This run uses the ASAP7 PDK with modified .lib files. The gates' delay, capacitance and power values were changed, so the results differ from those of the original ASAP7. The other PDK files (.lef, .gds, wire RC) are unchanged.

==> src/rtl/write_release_mc_pkg.sv <==
// Shared types and helpers for the multi-channel write-release unit:
// FSM state encoding, FIFO-word layout and saturating counter arithmetic.
package write_release_pkg;

  typedef enum logic [2:0] {
    IDLE         = 3'd0,
    READ_FIFO    = 3'd1,
    PARSE        = 3'd2,
    FILTER       = 3'd3,
    WRITE_UPDATE = 3'd4,
    WRITE_WAIT   = 3'd5,
    RELEASE      = 3'd6
  } wr_state_e;

  localparam int unsigned ADDR_W  = 31;
  localparam int unsigned CNT_W   = 32;
  localparam logic [CNT_W-1:0] CNT_MAX = 32'hFFFF_FFFF;

  // Index width that stays legal for a single channel.
  function automatic int unsigned idx_width(input int unsigned n);
    return (n > 32'd1) ? $clog2(n) : 32'd1;
  endfunction

  // FIFO word is {filter_bit, entry}.
  function automatic int unsigned fifo_word_w(input int unsigned data_w);
    return data_w + 32'd1;
  endfunction

  function automatic logic [CNT_W-1:0] sat_inc(input logic [CNT_W-1:0] v);
    return (v == CNT_MAX) ? v : v + 32'd1;
  endfunction

endpackage

==> src/rtl/write_release_mc_rr_arbiter.sv <==
// Round-robin arbiter: picks the first requester after the last winner,
// wrapping; the pointer only moves when the caller accepts the grant.
module rr_arbiter
  import write_release_pkg::*;
#(
  parameter int unsigned N = 4,
  localparam int unsigned IDX_W = idx_width(N)
) (
  input  logic             i_clk,
  input  logic             i_rst,
  input  logic [N-1:0]     i_req,
  input  logic             i_advance,
  output logic [N-1:0]     o_grant,
  output logic [IDX_W-1:0] o_idx,
  output logic             o_valid
);

  logic [IDX_W-1:0] r_ptr;
  logic [31:0]      w_cand;
  logic [IDX_W-1:0] w_cand_idx;
  logic             w_hit;

  // Scan N slots starting just after the pointer and keep the first hit.
  always_comb begin
    o_grant    = '0;
    o_idx      = '0;
    o_valid    = 1'b0;
    w_cand     = 32'd0;
    w_cand_idx = '0;
    w_hit      = 1'b0;
    for (int unsigned k = 1; k <= N; k++) begin
      w_cand     = ((32'(r_ptr) + k) >= N) ? (32'(r_ptr) + k - N) : (32'(r_ptr) + k);
      w_cand_idx = IDX_W'(w_cand);
      w_hit      = i_req[w_cand_idx] & ~o_valid;
      o_grant[w_cand_idx] = o_grant[w_cand_idx] | w_hit;
      o_idx      = w_hit ? w_cand_idx : o_idx;
      o_valid    = o_valid | w_hit;
    end
  end

  // Pointer holds the last winner; reset value N-1 makes channel 0 win first.
  always_ff @(posedge i_clk or posedge i_rst) begin
    if (i_rst) begin
      r_ptr <= IDX_W'(N - 1);
    end else if (i_advance && o_valid) begin
      r_ptr <= o_idx;
    end
  end

endmodule

==> src/rtl/write_release_mc.sv <==
// Multi-channel write-release unit: drains compute write FIFOs round-robin,
// writes unfiltered entries to DDR at base+hash(key), then releases the key.
module write_release_mc
  import write_release_pkg::*;
#(
  parameter int unsigned NUM_CH           = 4,
  parameter int unsigned DATA_W           = 256,
  parameter int unsigned KEY_W            = 32,
  parameter int unsigned DDR_BASE         = 0,
  parameter int unsigned ENTRY_BYTES_LOG2 = 5,
  parameter int unsigned WR_LENGTH        = 32,
  parameter bit          RELEASE_ACK_EN   = 1'b1
) (
  input  logic                                i_clk,
  input  logic                                i_reset,
  input  logic [NUM_CH*fifo_word_w(DATA_W)-1:0] i_compute_write_fifo_q,
  input  logic [NUM_CH-1:0]                   i_compute_write_fifo_empty,
  output logic [NUM_CH-1:0]                   o_compute_write_fifo_rdreq,
  output logic                                o_wr_control_fixed_location,
  output logic [ADDR_W-1:0]                   o_wr_control_write_base,
  output logic [ADDR_W-1:0]                   o_wr_control_write_length,
  output logic                                o_wr_control_go,
  input  logic                                i_wr_control_done,
  output logic                                o_wr_user_write_buffer,
  output logic [DATA_W-1:0]                   o_wr_user_buffer_data,
  input  logic                                i_wr_user_buffer_full,
  input  logic [31:0]                         i_log_2_num_workers_in,
  output logic [NUM_CH-1:0]                   o_proc_key_release,
  input  logic [NUM_CH-1:0]                   i_proc_key_release_ack,
  output logic [CNT_W-1:0]                    o_filt_entries,
  output logic [CNT_W-1:0]                    o_write_count
);

  localparam int unsigned WORD_W = fifo_word_w(DATA_W);
  localparam int unsigned IDX_W  = idx_width(NUM_CH);

  wr_state_e          r_state;
  logic [IDX_W-1:0]   r_ch;
  logic               r_filter;
  logic [DATA_W-1:0]  r_entry;
  logic [KEY_W-1:0]   r_key;
  logic               r_done_seen;
  logic [NUM_CH-1:0]  r_rdreq;
  logic [ADDR_W-1:0]  r_base;
  logic [ADDR_W-1:0]  r_length;
  logic               r_go;
  logic               r_push;
  logic [DATA_W-1:0]  r_data;
  logic [NUM_CH-1:0]  r_release;
  logic [CNT_W-1:0]   r_filt;
  logic [CNT_W-1:0]   r_wcount;

  logic [NUM_CH-1:0]  w_grant;
  logic [IDX_W-1:0]   w_idx;
  logic               w_valid;
  logic               w_advance;
  logic [WORD_W-1:0]  w_word;
  logic [KEY_W-1:0]   w_shifted;
  logic [ADDR_W-1:0]  w_addr;
  logic               w_ack;

  assign w_advance = (r_state == IDLE);

  rr_arbiter #(.N(NUM_CH)) u_arb (
    .i_clk     (i_clk),
    .i_rst     (i_reset),
    .i_req     (~i_compute_write_fifo_empty),
    .i_advance (w_advance),
    .o_grant   (w_grant),
    .o_idx     (w_idx),
    .o_valid   (w_valid)
  );

  assign w_word = i_compute_write_fifo_q[32'(r_ch)*WORD_W +: WORD_W];
  assign w_ack  = i_proc_key_release_ack[r_ch];

  // Oversized shift amounts collapse the hash to slot 0 rather than wrapping.
  assign w_shifted = (i_log_2_num_workers_in >= 32'(KEY_W)) ? '0 : (r_key >> i_log_2_num_workers_in);
  assign w_addr    = ADDR_W'(DDR_BASE) + (ADDR_W'(w_shifted) << ENTRY_BYTES_LOG2);

  // Main FSM with all handshake outputs and counters registered.
  always_ff @(posedge i_clk or posedge i_reset) begin
    if (i_reset) begin
      r_state     <= IDLE;
      r_ch        <= '0;
      r_filter    <= 1'b0;
      r_entry     <= '0;
      r_key       <= '0;
      r_done_seen <= 1'b0;
      r_rdreq     <= '0;
      r_base      <= '0;
      r_length    <= '0;
      r_go        <= 1'b0;
      r_push      <= 1'b0;
      r_data      <= '0;
      r_release   <= '0;
      r_filt      <= '0;
      r_wcount    <= '0;
    end else begin
      r_rdreq <= '0;
      r_go    <= 1'b0;
      r_push  <= 1'b0;
      case (r_state)
        IDLE: begin
          r_release <= '0;
          if (w_valid) begin
            r_rdreq <= w_grant;
            r_ch    <= w_idx;
            r_state <= READ_FIFO;
          end
        end
        READ_FIFO: r_state <= PARSE;
        PARSE: begin
          r_filter <= w_word[DATA_W];
          r_entry  <= w_word[DATA_W-1:0];
          r_key    <= w_word[KEY_W-1:0];
          r_state  <= FILTER;
        end
        FILTER: begin
          if (r_filter) begin
            r_filt  <= sat_inc(r_filt);
            r_state <= RELEASE;
          end else begin
            r_base   <= w_addr;
            r_length <= ADDR_W'(WR_LENGTH);
            r_data   <= r_entry;
            r_go     <= 1'b1;
            r_state  <= WRITE_UPDATE;
          end
        end
        WRITE_UPDATE: begin
          // The master may finish before the data push; remember that.
          if (i_wr_control_done) r_done_seen <= 1'b1;
          if (!i_wr_user_buffer_full) begin
            r_push  <= 1'b1;
            r_state <= WRITE_WAIT;
          end
        end
        WRITE_WAIT: begin
          if (i_wr_control_done || r_done_seen) begin
            r_wcount    <= sat_inc(r_wcount);
            r_done_seen <= 1'b0;
            r_state     <= RELEASE;
          end
        end
        RELEASE: begin
          if (!RELEASE_ACK_EN) begin
            r_release <= NUM_CH'(1) << r_ch;
            r_state   <= IDLE;
          end else if (r_release == '0) begin
            r_release <= NUM_CH'(1) << r_ch;
          end else if (w_ack) begin
            r_release <= '0;
            r_state   <= IDLE;
          end
        end
        default: r_state <= IDLE;
      endcase
    end
  end

  assign o_compute_write_fifo_rdreq  = r_rdreq;
  assign o_wr_control_fixed_location = 1'b0;
  assign o_wr_control_write_base     = r_base;
  assign o_wr_control_write_length   = r_length;
  assign o_wr_control_go             = r_go;
  assign o_wr_user_write_buffer      = r_push;
  assign o_wr_user_buffer_data       = r_data;
  assign o_proc_key_release          = r_release;
  assign o_filt_entries              = r_filt;
  assign o_write_count               = r_wcount;

endmodule

==> config.mk <==
export PLATFORM = asap7
export DESIGN_NAME = write_release_mc
export DESIGN_NICKNAME = d
export VERILOG_FILES = /design/src/rtl/write_release_mc_pkg.sv /design/src/rtl/write_release_mc_rr_arbiter.sv /design/src/rtl/write_release_mc.sv
export SDC_FILE = /design/constraint.sdc
export NUM_CORES = 2
export LEC_CHECK = 0
export ABC_AREA = 0
export BUFFER_PORTS_ARGS = -buffer_cell BUFx2_ASAP7_75t_R
export CAP_MARGIN = 20
export CORE_AREA = 2.5 2.5 48.1 48.3
export CORNER = TC
export DETAILED_ROUTE_END_ITERATION = 10
export DIE_AREA = 0 0 50.6 50.8
export GPL_TIMING_DRIVEN = 1
export PLACE_DENSITY = 0.5
export SYNTH_ARGS = -nofsm -noshare
export SYNTH_HDL_FRONTEND = slang
export SYNTH_HIERARCHICAL = 1
export SYNTH_MINIMUM_KEEP_SIZE = 0
export SYNTH_SLANG_ARGS = --single-unit
export TC_NLDM_LIB_FILES = /design/modified/asap7sc7p5t_AO_RVT_TT_nldm_211120.lib /design/modified/asap7sc7p5t_INVBUF_RVT_TT_nldm_220122.lib /design/modified/asap7sc7p5t_OA_RVT_TT_nldm_211120.lib /design/modified/asap7sc7p5t_SIMPLE_RVT_TT_nldm_211120.lib /design/modified/asap7sc7p5t_SEQ_RVT_TT_nldm_220123.lib
==> constraint.sdc <==
# times in ps, capacitances in fF
create_clock -name i_clk -period 1525 [get_ports i_clk]
set_input_delay 152.5 -clock i_clk [delete_from_list [all_inputs] [get_ports i_clk]]
set_output_delay 152.5 -clock i_clk [all_outputs]
set_load 2 [all_outputs]
==> asap7_excerpts/config.mk <==
# From asap7/config.mk (excerpt)
# A value set with ?= is a default, which the design's own settings replace.
export DONT_USE_CELLS          = *x1p*_ASAP7* *xp*_ASAP7*
export DONT_USE_CELLS          += SDF* ICG*
export IO_PLACER_H             ?= M4
export IO_PLACER_V             ?= M5
export MIN_ROUTING_LAYER       ?= M2
export MIN_CLK_ROUTING_LAYER   ?= M4
export MAX_ROUTING_LAYER       ?= M7
==> asap7_excerpts/tech.lef <==
# From asap7/lef/asap7_tech_1x_201209.lef (excerpt)
LAYER M2
  TYPE ROUTING ;
  DIRECTION HORIZONTAL ;
  WIDTH 0.018 ;
  PITCH 0.045 0.036 ;
END M2
LAYER M3
  TYPE ROUTING ;
  DIRECTION VERTICAL ;
  PITCH 0.036 ;
  WIDTH 0.018 ;
END M3
LAYER M4
  TYPE ROUTING ;
  DIRECTION HORIZONTAL ;
  PITCH 0.048 ;
  WIDTH 0.024 ;
END M4
LAYER M5
  TYPE ROUTING ;
  DIRECTION VERTICAL ;
  PITCH 0.048 ;
  WIDTH 0.024 ;
END M5
LAYER M6
  TYPE ROUTING ;
  DIRECTION HORIZONTAL ;
  PITCH 0.064 ;
  WIDTH 0.032 ;
END M6
LAYER M7
  TYPE ROUTING ;
  DIRECTION VERTICAL ;
  PITCH 0.064 ;
  WIDTH 0.032 ;
  TYPE ROUTING ;
  DIRECTION VERTICAL ;
END M7
# From asap7/lef/asap7sc7p5t_28_R_1x_220121a.lef (excerpt)
SITE asap7sc7p5t
  CLASS CORE ;
  SIZE 0.054 BY 0.270 ;
END asap7sc7p5t
==> asap7_excerpts/setRC.tcl <==
# From asap7/setRC.tcl (excerpt)
# kohm/um and fF/um, for estimates until the routed wires are extracted.
set_layer_rc -layer M2 -resistance 4.62311E-02 -capacitance 1.84542E-01
set_layer_rc -layer M3 -resistance 3.63251E-02 -capacitance 1.53955E-01
set_layer_rc -layer M4 -resistance 2.03083E-02 -capacitance 1.89434E-01
set_layer_rc -layer M5 -resistance 1.93005E-02 -capacitance 1.71593E-01
set_layer_rc -layer M6 -resistance 1.18619E-02 -capacitance 1.76146E-01
set_layer_rc -layer M7 -resistance 1.25311E-02 -capacitance 1.47030E-01
set_wire_rc -signal -resistance 3.23151E-02 -capacitance 1.73323E-01
set_wire_rc -clock -resistance 5.13971E-02 -capacitance 1.44549E-01
==> asap7_excerpts/modified/cells.lib <==
/* Modified .lib (not the original ASAP7 values) */
/* An excerpt, not the whole library; the values are the modified ones that the flow read. It holds,
   for a selection of cell families, the type with the most total area after synthesis. It also
   covers part of the worst setup path after synthesis. Some of that path's arcs have their delay
   table, with only the index points near the path's slews and loads. Of an arc's conditions, only
   those that set its delay on the path are kept. The other tables are samples, cut to their first
   index points. Units and nominal conditions, the same in each file, are given once. Everything
   else is left out. */
/* /design/modified/asap7sc7p5t_AO_RVT_TT_nldm_211120.lib (modified) */
library (asap7sc7p5t_AO_RVT_TT_nldm_211120) {
  delay_model : table_lookup;
  capacitive_load_unit (1,ff);
  leakage_power_unit : "1pW";
  time_unit : "1ps";
  voltage_unit : "1V";
  input_threshold_pct_fall : 50;
  input_threshold_pct_rise : 50;
  nom_voltage : 0.7;
  output_threshold_pct_fall : 50;
  output_threshold_pct_rise : 50;
  slew_lower_threshold_pct_fall : 10;
  slew_lower_threshold_pct_rise : 10;
  slew_upper_threshold_pct_fall : 90;
  slew_upper_threshold_pct_rise : 90;
  lu_table_template (delay_template_7x7_x1) {
    variable_1 : input_net_transition;
    variable_2 : total_output_net_capacitance;
  }
  cell (AO21x1_ASAP7_75t_R) {
    area : 0.08748;
    leakage_power () {
      value : 94.6397;
    }
    pin (Y) {
      direction : output;
      function : "(A1 * A2) + (B)";
      timing () {
        related_pin : "A1";
        timing_sense : positive_unate;
        timing_type : combinational;
        cell_rise (delay_template_7x7_x1) {
          index_1 ("5, 10");
          index_2 ("0.72, 1.44, 2.88");
          values ( \
            "11.1068, 13.2868, 17.248", \
            "11.8448, 14.0237, 17.9814" \
          );
        }
      }
    }
    pin (A1) {
      direction : input;
      capacitance : 0.478181;
      rise_capacitance : 0.478181;
      fall_capacitance : 0.470832;
    }
    pin (A2) {
      direction : input;
      capacitance : 0.490217;
      rise_capacitance : 0.490217;
      fall_capacitance : 0.489865;
    }
    pin (B) {
      direction : input;
      capacitance : 0.490834;
      rise_capacitance : 0.485479;
      fall_capacitance : 0.490834;
    }
  }
}
/* /design/modified/asap7sc7p5t_INVBUF_RVT_TT_nldm_220122.lib (modified) */
library (asap7sc7p5t_INVBUF_RVT_TT_nldm_211120) {
  lu_table_template (delay_template_7x7_x1) {
    variable_1 : input_net_transition;
    variable_2 : total_output_net_capacitance;
  }
  cell (BUFx2_ASAP7_75t_R) {
    area : 0.0729;
    leakage_power () {
      value : 162.347;
    }
    pin (Y) {
      direction : output;
      function : "A";
      timing () {
        related_pin : "A";
        timing_sense : positive_unate;
        timing_type : combinational;
        cell_fall (delay_template_7x7_x1) {
          index_1 ("10, 20, 40");
          index_2 ("1.44, 2.88, 5.76");
          values ( \
            "16.9296, 19.5087, 23.93", \
            "20.0208, 22.528, 26.893", \
            "25.4279, 28.0741, 32.5128" \
          );
        }
      }
    }
    pin (A) {
      direction : input;
      capacitance : 0.539622;
      rise_capacitance : 0.539622;
      fall_capacitance : 0.539572;
    }
  }
  cell (INVx1_ASAP7_75t_R) {
    area : 0.04374;
    leakage_power () {
      value : 58.321;
    }
    pin (Y) {
      direction : output;
      function : "!A";
      timing () {
        related_pin : "A";
        timing_sense : negative_unate;
        timing_type : combinational;
        cell_rise (delay_template_7x7_x1) {
          index_1 ("5, 10");
          index_2 ("0.72, 1.44, 2.88");
          values ( \
            "4.76593, 6.79046, 10.7471", \
            "6.00256, 8.01497, 11.9459" \
          );
        }
      }
    }
    pin (A) {
      direction : input;
      capacitance : 0.638526;
      rise_capacitance : 0.638526;
      fall_capacitance : 0.638236;
    }
  }
}
/* /design/modified/asap7sc7p5t_OA_RVT_TT_nldm_211120.lib (modified) */
library (asap7sc7p5t_OA_RVT_TT_nldm_211120) {
  lu_table_template (delay_template_7x7_x1) {
    variable_1 : input_net_transition;
    variable_2 : total_output_net_capacitance;
  }
  power_lut_template (power_template_7x7_x1) {
    variable_1 : input_transition_time;
    variable_2 : total_output_net_capacitance;
  }
  cell (OA211x2_ASAP7_75t_R) {
    area : 0.11664;
    leakage_power () {
      value : 110.912;
    }
    pin (Y) {
      direction : output;
      function : "(A1 * B * C) + (A2 * B * C)";
      internal_power () {
        related_pin : "C";
        when : "(!A1 * A2 * B)";
        rise_power (power_template_7x7_x1) {
          index_1 ("5, 10, 20");
          index_2 ("1.44, 2.88, 5.76");
          values ( \
            "0.11312, 0.116835, 0.121583", \
            "0.111935, 0.115734, 0.120808", \
            "0.111091, 0.114599, 0.119367" \
          );
        }
      }
    }
    pin (A1) {
      direction : input;
      capacitance : 0.444164;
      rise_capacitance : 0.439642;
      fall_capacitance : 0.444164;
    }
    pin (A2) {
      direction : input;
      capacitance : 0.470386;
      rise_capacitance : 0.470152;
      fall_capacitance : 0.470386;
    }
    pin (B) {
      direction : input;
      capacitance : 0.358369;
      rise_capacitance : 0.358369;
      fall_capacitance : 0.35267;
    }
    pin (C) {
      direction : input;
      capacitance : 0.368053;
      rise_capacitance : 0.368053;
      fall_capacitance : 0.360229;
    }
  }
  cell (OA33x2_ASAP7_75t_R) {
    area : 0.1458;
    pin (Y) {
      direction : output;
      function : "(A1 * B1) + (A1 * B2) + (A1 * B3) + (A2 * B1) + (A2 * B2) + (A2 * B3) + (A3 * B1) + (A3 * B2) + (A3 * B3)";
      timing () {
        related_pin : "B2";
        timing_sense : positive_unate;
        timing_type : combinational;
        when : "(A1 * !A2 * !A3 * !B1 * !B3)";
        cell_fall (delay_template_7x7_x1) {
          index_1 ("5, 10, 20");
          index_2 ("1.44, 2.88");
          values ( \
            "40.8569, 46.0664", \
            "42.1227, 47.3283", \
            "44.5174, 49.7137" \
          );
        }
      }
    }
    pin (A1) {
      direction : input;
      capacitance : 0.469335;
      rise_capacitance : 0.468342;
      fall_capacitance : 0.469335;
    }
    pin (A2) {
      direction : input;
      capacitance : 0.442105;
      rise_capacitance : 0.441952;
      fall_capacitance : 0.442105;
    }
    pin (A3) {
      direction : input;
      capacitance : 0.500901;
      rise_capacitance : 0.500901;
      fall_capacitance : 0.493516;
    }
    pin (B1) {
      direction : input;
      capacitance : 0.499464;
      rise_capacitance : 0.493406;
      fall_capacitance : 0.499464;
    }
    pin (B2) {
      direction : input;
      capacitance : 0.481824;
      rise_capacitance : 0.476046;
      fall_capacitance : 0.481824;
    }
    pin (B3) {
      direction : input;
      capacitance : 0.532412;
      rise_capacitance : 0.532412;
      fall_capacitance : 0.532402;
    }
  }
}
/* /design/modified/asap7sc7p5t_SIMPLE_RVT_TT_nldm_211120.lib (modified) */
library (asap7sc7p5t_SIMPLE_RVT_TT_nldm_211120) {
  lu_table_template (delay_template_7x7_x1) {
    variable_1 : input_net_transition;
    variable_2 : total_output_net_capacitance;
  }
  power_lut_template (power_template_7x7_x1) {
    variable_1 : input_transition_time;
    variable_2 : total_output_net_capacitance;
  }
  cell (AND2x2_ASAP7_75t_R) {
    area : 0.08748;
    leakage_power () {
      value : 86.8759;
    }
    pin (Y) {
      direction : output;
      function : "(A * B)";
      timing () {
        related_pin : "B";
        timing_sense : positive_unate;
        timing_type : combinational;
        cell_fall (delay_template_7x7_x1) {
          index_1 ("5, 10, 20, 40");
          index_2 ("1.44, 2.88");
          values ( \
            "11.9748, 13.9243", \
            "13.0397, 15", \
            "15.3547, 17.3023", \
            "19.4245, 21.4397" \
          );
        }
      }
    }
    pin (A) {
      direction : input;
      capacitance : 0.44466;
      rise_capacitance : 0.44466;
      fall_capacitance : 0.432495;
    }
    pin (B) {
      direction : input;
      capacitance : 0.484216;
      rise_capacitance : 0.483943;
      fall_capacitance : 0.484216;
    }
  }
  cell (NAND2x1_ASAP7_75t_R) {
    area : 0.08748;
    leakage_power () {
      value : 78.4625;
    }
    pin (Y) {
      direction : output;
      function : "(!A) + (!B)";
      timing () {
        related_pin : "A";
        timing_sense : negative_unate;
        timing_type : combinational;
        cell_rise (delay_template_7x7_x1) {
          index_1 ("5, 10");
          index_2 ("0.72, 1.44");
          values ( \
            "7.1602, 9.2055", \
            "8.34382, 10.4563" \
          );
        }
      }
      internal_power () {
        related_pin : "B";
        rise_power (power_template_7x7_x1) {
          index_1 ("5, 10, 20");
          index_2 ("0.72, 1.44, 2.88");
          values ( \
            "0.176444, 0.183463, 0.189148", \
            "0.169503, 0.175002, 0.181363", \
            "0.162636, 0.16682, 0.173158" \
          );
        }
      }
    }
    pin (A) {
      direction : input;
      capacitance : 0.930772;
      rise_capacitance : 0.930772;
      fall_capacitance : 0.896733;
    }
    pin (B) {
      direction : input;
      capacitance : 0.930911;
      rise_capacitance : 0.929512;
      fall_capacitance : 0.930911;
    }
  }
  cell (NOR2x1_ASAP7_75t_R) {
    area : 0.08748;
    leakage_power () {
      value : 82.8834;
    }
    pin (Y) {
      direction : output;
      function : "(!A * !B)";
      timing () {
        related_pin : "A";
        timing_sense : negative_unate;
        timing_type : combinational;
        cell_rise (delay_template_7x7_x1) {
          index_1 ("5, 10, 20");
          index_2 ("0.72, 1.44");
          values ( \
            "9.49606, 12.3667", \
            "11.0345, 13.9278", \
            "13.4771, 16.6966" \
          );
        }
      }
    }
    pin (A) {
      direction : input;
      capacitance : 0.781061;
      rise_capacitance : 0.75172;
      fall_capacitance : 0.781061;
    }
    pin (B) {
      direction : input;
      capacitance : 0.7934;
      rise_capacitance : 0.7934;
      fall_capacitance : 0.791474;
    }
  }
  cell (OR3x1_ASAP7_75t_R) {
    area : 0.08748;
    leakage_power () {
      value : 114.592;
    }
    pin (Y) {
      direction : output;
      function : "(A) + (B) + (C)";
    }
    pin (A) {
      direction : input;
      capacitance : 0.532358;
      rise_capacitance : 0.532358;
      fall_capacitance : 0.530471;
    }
    pin (B) {
      direction : input;
      capacitance : 0.497756;
      rise_capacitance : 0.487569;
      fall_capacitance : 0.497756;
    }
    pin (C) {
      direction : input;
      capacitance : 0.498013;
      rise_capacitance : 0.486876;
      fall_capacitance : 0.498013;
    }
  }
  cell (OR4x1_ASAP7_75t_R) {
    area : 0.10206;
    pin (Y) {
      direction : output;
      function : "(A) + (B) + (C) + (D)";
      timing () {
        related_pin : "D";
        timing_sense : positive_unate;
        timing_type : combinational;
        cell_fall (delay_template_7x7_x1) {
          index_1 ("5, 10, 20");
          index_2 ("0.72, 1.44, 2.88, 5.76");
          values ( \
            "40.7081, 45.2267, 52.5515, 64.8153", \
            "41.8299, 46.3345, 53.6582, 65.9262", \
            "43.8994, 48.4272, 55.7501, 68.0104" \
          );
        }
      }
    }
    pin (A) {
      direction : input;
      capacitance : 0.536558;
      rise_capacitance : 0.536558;
      fall_capacitance : 0.533248;
    }
    pin (B) {
      direction : input;
      capacitance : 0.496669;
      rise_capacitance : 0.486967;
      fall_capacitance : 0.496669;
    }
    pin (C) {
      direction : input;
      capacitance : 0.492999;
      rise_capacitance : 0.483326;
      fall_capacitance : 0.492999;
    }
    pin (D) {
      direction : input;
      capacitance : 0.510509;
      rise_capacitance : 0.499313;
      fall_capacitance : 0.510509;
    }
  }
  cell (TIEHIx1_ASAP7_75t_R) {
    area : 0.04374;
    leakage_power () {
      value : 0.561173;
    }
    pin (H) {
      direction : output;
      function : "1";
    }
  }
  cell (XNOR2x2_ASAP7_75t_R) {
    area : 0.16038;
    leakage_power () {
      value : 224.71;
    }
    pin (Y) {
      direction : output;
      function : "(A * B) + (!A * !B)";
      timing () {
        related_pin : "A";
        timing_sense : positive_unate;
        timing_type : combinational;
        when : "B";
        cell_rise (delay_template_7x7_x1) {
          index_1 ("5, 10, 20");
          index_2 ("1.44, 2.88, 5.76");
          values ( \
            "16.3112, 19.0639, 23.7913", \
            "17.1712, 19.9236, 24.6519", \
            "18.8458, 21.589, 26.2997" \
          );
        }
      }
    }
    pin (A) {
      direction : input;
      capacitance : 0.826757;
      rise_capacitance : 0.823134;
      fall_capacitance : 0.826757;
    }
    pin (B) {
      direction : input;
      capacitance : 0.799296;
      rise_capacitance : 0.799296;
      fall_capacitance : 0.710404;
    }
  }
}
/* /design/modified/asap7sc7p5t_SEQ_RVT_TT_nldm_220123.lib (modified) */
library (asap7sc7p5t_SEQ_RVT_TT_nldm_220123) {
  lu_table_template (delay_template_7x7) {
    variable_1 : input_net_transition;
    variable_2 : total_output_net_capacitance;
  }
  power_lut_template (passive_power_template_7x1) {
    variable_1 : input_transition_time;
  }
  cell (DFFASRHQNx1_ASAP7_75t_R) {
    area : 0.37908;
    leakage_power () {
      value : 225.073;
    }
    pin (QN) {
      direction : output;
      function : "IQN";
      timing () {
        related_pin : "CLK";
        timing_sense : non_unate;
        timing_type : rising_edge;
        cell_rise (delay_template_7x7) {
          index_1 ("5, 10, 20");
          index_2 ("0.72, 1.44, 2.88");
          values ( \
            "49.2346, 54.2137, 62.4015", \
            "50.8903, 55.8678, 64.0612", \
            "54.1115, 59.1056, 67.2901" \
          );
        }
      }
    }
    pin (CLK) {
      direction : input;
      capacitance : 0.449012;
      rise_capacitance : 0.449012;
      fall_capacitance : 0.447263;
      internal_power () {
        when : "(!D * !RESETN * !SETN * !QN)";
        rise_power (passive_power_template_7x1) {
          index_1 ("5, 10");
          values ( \
            "0.20026, 0.198081" \
          );
        }
      }
    }
    pin (D) {
      direction : input;
      capacitance : 0.544829;
      rise_capacitance : 0.544829;
      fall_capacitance : 0.541992;
    }
    pin (RESETN) {
      direction : input;
      capacitance : 0.717596;
      rise_capacitance : 0.717596;
      fall_capacitance : 0.715204;
    }
    pin (SETN) {
      direction : input;
      capacitance : 1.04707;
      rise_capacitance : 1.04492;
      fall_capacitance : 1.04707;
    }
    ff (IQN,IQNN) {
      clear : "!SETN";
      clocked_on : "CLK";
      next_state : "!D";
      preset : "!RESETN";
    }
  }
}
(results with the modified .lib)
# Word-level counts from Yosys, hierarchy flattened
# Index checks and enable logic that the tools add are counted.
dict set report word_totals {
  elab_cells 151
  ff_bits 654
  out_inout_bits 393
  inputBits 1072
}
dict set report op_classes {
  n_eq_ne 15
  n_shift 3
  mul 1
  bitwise 18
  order_cmp 14
  muxes 57
  n_reduce_logical 17
  n_addsub 10
}
# cell n
set ops {}
lappend ops {{$shiftx A1028 B12 Y257} 1}
lappend ops {{$add A32 B1 Y32 const B} 2}
lappend ops {{$eq A32 B32 Y1 const B} 2}
lappend ops {{$ge A32 B6 Y1 const B} 1}
lappend ops {{$shr A32 B32 Y26} 1}
lappend ops {{$mux W26} 1}
lappend ops {{$pmux W3 S7} 1}
lappend ops {{$mux W1} 19}
lappend ops {{$bmux W1 S2} 9}
lappend ops {{$mux W2} 9}
lappend ops {{$mux W4} 4}
lappend ops {{$lt A2 B3 Y1 const B} 5}
lappend ops {{$mux W3} 5}
lappend ops {{$bwmux W4} 3}
lappend ops {{$ne A2 B2 Y1 const B} 6}
lappend ops {{$mul A2 B9 Y11 const B} 1}
lappend ops {{$eq A3 B3 Y1 const B} 3}
lappend ops {{$ge A3 B3 Y1 const B} 3}
lappend ops {{$reduce_and A3 Y1} 3}
lappend ops {{$demux W1 S2} 4}
lappend ops {{$ge A2 B1 Y1 const B} 4}
lappend ops {{$pmux W4 S2} 1}
lappend ops {{$sub A2 B1 Y2 const B} 4}
lappend ops {{$or A1 B1 Y1} 7}
lappend ops {{other kinds (20)} 36}

# Logic depth before layout (Yosys ltp)
dict set report logic_depth {
  depth_word 22
  depth_mapped 11
  mapped_depth_nobuf 8
}

# Hierarchy
# Netlist, hierarchy kept.
# mod n_inst seq_area_each_um2 area_per_inst_um2 cells_per_inst
set modules_own_cells {}
lappend modules_own_cells {write_release_mc 1 235.030 566.054 4461}
lappend modules_own_cells {rr_arbiter 1 0.758 5.322 50}

# Worst setup path before layout
# No wires, ideal clock.
dict set report synth_timing {
  path_kind {input to register}
  from {in i_log_2_num_workers_in[10]}
  to {reg r_base[17], in the netlist o_wr_control_write_base[17]}
  setup_ps 26.6
  required_ps 1498.4
  setup_slack_ps 1077.0
  n_path_buf 1
  path_stages 8
  t_arrival_ps 421.3
  cell_sequence {OR4x1 -> OR4x1 -> BUFx2 -> OR4x1 -> AND2x2 -> OA33x2 -> OA211x2 -> OAI22x1}
}
dict set report synth_between {
  elab_chain_cells 2
  word_cells_on_any_way 3
  classes_between {order compare: 1; shift: 1; mux: 1}
}
# item line_no
set synth_rtl {}
lappend synth_rtl {{start: declaration} write_release_mc.sv:27} ;# input logic [31:0] i_log_2_num_workers_in,
lappend synth_rtl {{$ge A32 B6 Y1 or $shr A32 B32 Y26 (tied branches)} write_release_mc.sv:78} ;# assign w_shifted = (i_log_2_num_workers_in >= 32'(KEY_W)) ? '0 : (r_key >> i_log_2_num_workers_in);
lappend synth_rtl {{$mux W26 (*)} write_release_mc.sv:78}
lappend synth_rtl {{end signal: assignment} write_release_mc.sv:124} ;# r_base <= w_addr;
lappend synth_rtl {{end: declaration} write_release_mc.sv:44} ;# logic [ADDR_W-1:0] r_base;
# Mark *: on every way between the ends. The rest lies on a longest branch, timed or not.
# A chain may end at the register's enable or synchronous reset.

# Worst setup path in the final report
dict set report layout_timing {
  from {reg r_ch[1]}
  to {reg r_entry[172]}
}
dict set report layout_between {
  elab_chain_cells 2
}
# item line_no
set layout_rtl {}
lappend layout_rtl {{start: declaration} write_release_mc.sv:38} ;# logic [IDX_W-1:0] r_ch;
lappend layout_rtl {{start signal: assignment} write_release_mc.sv:108} ;# r_ch <= w_idx;
lappend layout_rtl {{$mul A2 B9 Y11} write_release_mc.sv:74} ;# assign w_word = i_compute_write_fifo_q[32'(r_ch)*WORD_W +: WORD_W];
lappend layout_rtl {{$shiftx A1028 B12 Y257} write_release_mc.sv:74}
lappend layout_rtl {{end signal: assignment} write_release_mc.sv:115} ;# r_entry <= w_word[DATA_W-1:0];
lappend layout_rtl {{end: declaration} write_release_mc.sv:40} ;# logic [DATA_W-1:0] r_entry;
# Every way passes these cells.

# Cells and area after synthesis, for the excerpt's cell types
# cell n area_um2
set synth_cells_by_type {}
lappend synth_cells_by_type {DFFASRHQNx1 622 235.788}
lappend synth_cells_by_type {NAND2x1 790 69.109}
lappend synth_cells_by_type {OA211x2 534 62.286}
lappend synth_cells_by_type {INVx1 903 39.497}
lappend synth_cells_by_type {BUFx2 375 27.338}
lappend synth_cells_by_type {OR3x1 289 25.282}
lappend synth_cells_by_type {AND2x2 78 6.823}
lappend synth_cells_by_type {XNOR2x2 42 6.736}
lappend synth_cells_by_type {AO21x1 64 5.599}
lappend synth_cells_by_type {OR4x1 43 4.389}
lappend synth_cells_by_type {NOR2x1 34 2.974}
lappend synth_cells_by_type {OA33x2 1 0.146}
lappend synth_cells_by_type {TIEHIx1 2 0.087}
lappend synth_cells_by_type {{types not in the excerpt (27)} 734 85.322}
lappend synth_cells_by_type {{all cells} 4511 571.376}

# Worst setup path after synthesis, arc by arc
# No wires, ideal clock.
dict set report synth_launch {
  path_kind {input to register}
  port_arrival_ps 152.5
}
# cell pins edges input_transition_ps fanout output_load_fF cell_delay_ps
set synth_path_arcs {}
lappend synth_path_arcs {OR4x1 {D -> Y} {fall -> fall} 0.0 1 0.51 38.3}
lappend synth_path_arcs {OR4x1 {D -> Y} {fall -> fall} 13.9 3 1.78 48.9}
lappend synth_path_arcs {BUFx2 {A -> Y} {fall -> fall} 23.8 10 5.48 27.5}
lappend synth_path_arcs {OR4x1 {B -> Y} {fall -> fall} 19.3 2 0.88 42.5}
lappend synth_path_arcs {AND2x2 {B -> Y} {fall -> fall} 16.9 3 1.50 14.7}
lappend synth_path_arcs {OA33x2 {B2 -> Y} {fall -> fall} 6.5 1 0.36 37.3}
lappend synth_path_arcs {OA211x2 {C -> Y} {fall -> fall} 14.5 1 1.01 43.3}
lappend synth_path_arcs {OAI22x1 {B2 -> Y} {fall -> rise} 15.7 1 0.54 16.4}
dict set report synth_capture {
  t_arrival_ps 421.3
  required_ps 1498.4
  setup_slack_ps 1077.0
}

(results with the modified .lib)
==> metrics.csv <==
stage;metric;value;unit
placement;Final GP Congestion;0.6115;
placement;dpl ws;897.8;ps
floorplanning;initial core utilization;27.67;%
synthesis;Synth Flop Type;DFFASRHQNx1;
cts;Sink Count;622;
placement;DP Wirelength;21090;µm
cts;PostCTS Resize Cnt;0;
drt;initial DRC count;1301;
synthesis;Syn Std Cell Area;571.4;µm²
final_layout;diode count;0;
timing;actual slew at the worst max-slew pin;336.3;ps
final_layout;Final #Nets;7380;
cts;clk slew on worst S/H paths;13;ps
floorplanning;Die Ht;50.80;µm
synthesis;Yosys Warn Count;33;
synthesis;Commonest cells post-synth;INVx1, NAND2x1, DFFASRHQNx1;
drt;WL/cell;3.798;µm
timing;Slew Viols, Final;47;
status;failing checks;slew limit;
cts;H-tree levels;2;
timing;Peak Freq;1.700;GHz
drt;Post-DRT Antenna Nets;0;
global_routing;first-pass GRT wire length;33770;µm
final_layout;Filler Cell Count;10630;
floorplanning;CORE AREA;0.002065;mm²
drt;drt drc;0;
final_layout;multi-input logic area;268.0;µm²
worst_setup_path;CP endpoint kind;flip-flop;
synthesis;Syn Inst Count;4511;
timing;RSZ-0062 raised after global routing;false;
global_routing;grt total ovfl;0;
floorplanning;IO Pins;1465;
synthesis;synthesized flop and latch total;622;
min_path;HP Start;r_done_seen$_DFFE_PP0P_;
floorplanning;Die W;50.60;µm
synthesis;Netlist cell types;40;
cts;# Post-CTS Setup Buffers;0;
worst_setup_path;CP Buf/Inv Count;3;
final_layout;final core utilization;34.81;%
status;status;complete, but fails checks;
timing;Post-Route Hold Slack;50.05;ps
worst_setup_path;critical path arrival;636;ps
min_path;Hold Path Class;flip-flop to flip-flop;
timing;setup TNS;0;ps
drt;vias;50050;
final_layout;Sequential Area;235.8;µm²
cts;Root Buffer;BUFx16f;
power;Leak Pwr;482.0;nW
cts;# hold bufs at CTS;0;
timing;final hold violations;0;
cts;Clock Path Buffers;3;
synthesis;Synth area leaders;DFFASRHQNx1, NAND2x1, OA211x2;
timing;Max-slew headroom;-5.103;%
drt;routed wire length;25670;µm
drt;Initial DRT Pass Iterations;4;
drt;vias per inst;7.404;
timing;final setup violation count;0;
worst_setup_path;critical-path maximum fanout;101;
synthesis;Synth area leader;DFFASRHQNx1;
worst_setup_path;critical setup path kind;flip-flop to flip-flop;
synthesis;Avg Cell Area, Syn;0.1267;µm²
job;max cap viols;0;
floorplanning;Die ar.;0.002570;mm²
timing;fin crit share;38.57;%
power;Power Dens Cells;3209;mW/mm²
power;Tot Pwr;0.002307;W
worst_setup_path;CP delay by family, top;buffers and inverters;
synthesis;sequential area share after synthesis;41.27;%
worst_setup_path;CP Cell Sequence;BUFx6f, BUFx3, BUFx6f, OA211x2, OR3x1, OAI21x1;
global_routing;number of global-route vias before repair;43180;
cts;CTS tree;built;
final_layout;layout cell share with drive strength beyond 1;40.23;%
global_routing;Total GRT Usage;11.41;%
synthesis;most common cell in the synthesized netlist;INVx1;
cts;Inserted Clock Buffers;39;
global_routing;largest net degree at the start of global routing;141;
synthesis;Post-synth ARST share;100.0;%
worst_setup_path;CP max-delay cell;DFFASRHQNx1;
timing;final worst setup slack;936.8;ps
cts;Clk Latency, worst-skew pair;78;ps
floorplanning;FP Rows;168;
timing;fin crit period;588.2;ps
worst_setup_path;nature of the critical path startpoint;flip-flop;
worst_setup_path;FF-to-FF Start;r_ch[1]$_DFFE_PP0P_;
placement;PortBufs;1428;
worst_setup_path;worst setup path start;r_ch[1]$_DFFE_PP0P_;
timing;Worst Skew;7.974;ps
worst_setup_path;WP data required;1573;ps
worst_setup_path;critical path's largest stage delay;109;ps
synthesis;area share of the largest cell type after synthesis;41.27;%
final_layout;Area growth, synth to finish;25.79;%
worst_setup_path;most used cell, CP;BUFx6f;
power;maximum vdd drop;0.001206;V
## path summary, 6_finish.rpt
check	cells past startpoint	endpoint	slack [ps]
max	6	r_entry[172]$_DFFE_PP0P_	937
min	1	r_done_seen$_DFFE_PP0P_	50
min in group asynchronous	2	u_arb/r_ptr[1]$_DFFE_PP1P_	82
max in group asynchronous	5	o_wr_user_buffer_data[157]$_DFFE_PP0P_	1022
max reg2reg	6	r_entry[172]$_DFFE_PP0P_	937
min reg2reg	1	r_done_seen$_DFFE_PP0P_	50
## final cells by class
| type | count | share of cell area (%) |
|---|---|---|
| timing repair buffer | 1479 | 15.52 |
| sequential | 622 | 32.81 |
| tap | 421 | 1.708 |
| tie | 658 | 4.004 |
| clock buffer | 56 | 2.848 |
| inverter | 905 | 5.534 |
| clock inverter | 15 | 0.2881 |
| multi-input combinational | 2603 | 37.29 |
## placed cells by master (no fill, tap or decap), types with 78 or more instances in the layout
master,netlist,layout
INVx1,903,900
OAI21x1,274,274
BUFx2,375,1432
OA21x2,283,283
OR3x1,289,289
TIEHIx1,2,622
OA211x2,534,534
AND2x2,78,78
DFFASRHQNx1,622,622
NAND2x1,790,790
## through the flow
step                instance area (µm²)  instances
floorplan                         600.0       5166
global placement                  693.6       6682
detailed placement                693.6       6682
CTS                               716.1       6753
global route                      718.7       6759
finish                            718.7       6759
## cells by family after synthesis
kind of cell	Yosys count	share of synthesized area [%]
other	3	0.02297
flip-flops	622	41.27
AO/OA/AOI/OAI	1264	25.62
AND/OR/NAND/NOR	1297	20.11
XOR/XNOR	42	1.179
buffers and inverters	1283	11.80
## sequential cells by signal, indices dropped and copies added (netlist names)
name / flops
o_write_count: 32
r_ch: 2
o_wr_control_write_length: 1
o_compute_write_fifo_rdreq: 4
r_state: 3
o_proc_key_release: 4
r_filter: 1
r_done_seen: 1
r_entry: 256
o_wr_user_buffer_data: 256
u_arb/r_ptr: 2
o_wr_control_write_base: 26
o_wr_control_go: 1
o_filt_entries: 32
o_wr_user_write_buffer: 1
## layer usage
metal  GRT usage (%)  routed length, µm  up-vias
M1                 -                  -    17580
M2             23.36               8816    27630
M3             16.70               9053     3815
M4             9.974               4803     1001
M5             7.881               2984       20
M6                 0                 11        2
M7                 0                  0        -
## report_power, final
part           internal, W  total, W  switching [W]
Sequential        0.000596  0.000743       0.000148
Clock             0.000153  0.000345       0.000192
Combinational     0.000438   0.00122       0.000779
Total              0.00119   0.00231        0.00112
No activity file was read; power rests on OpenSTA's default activity.
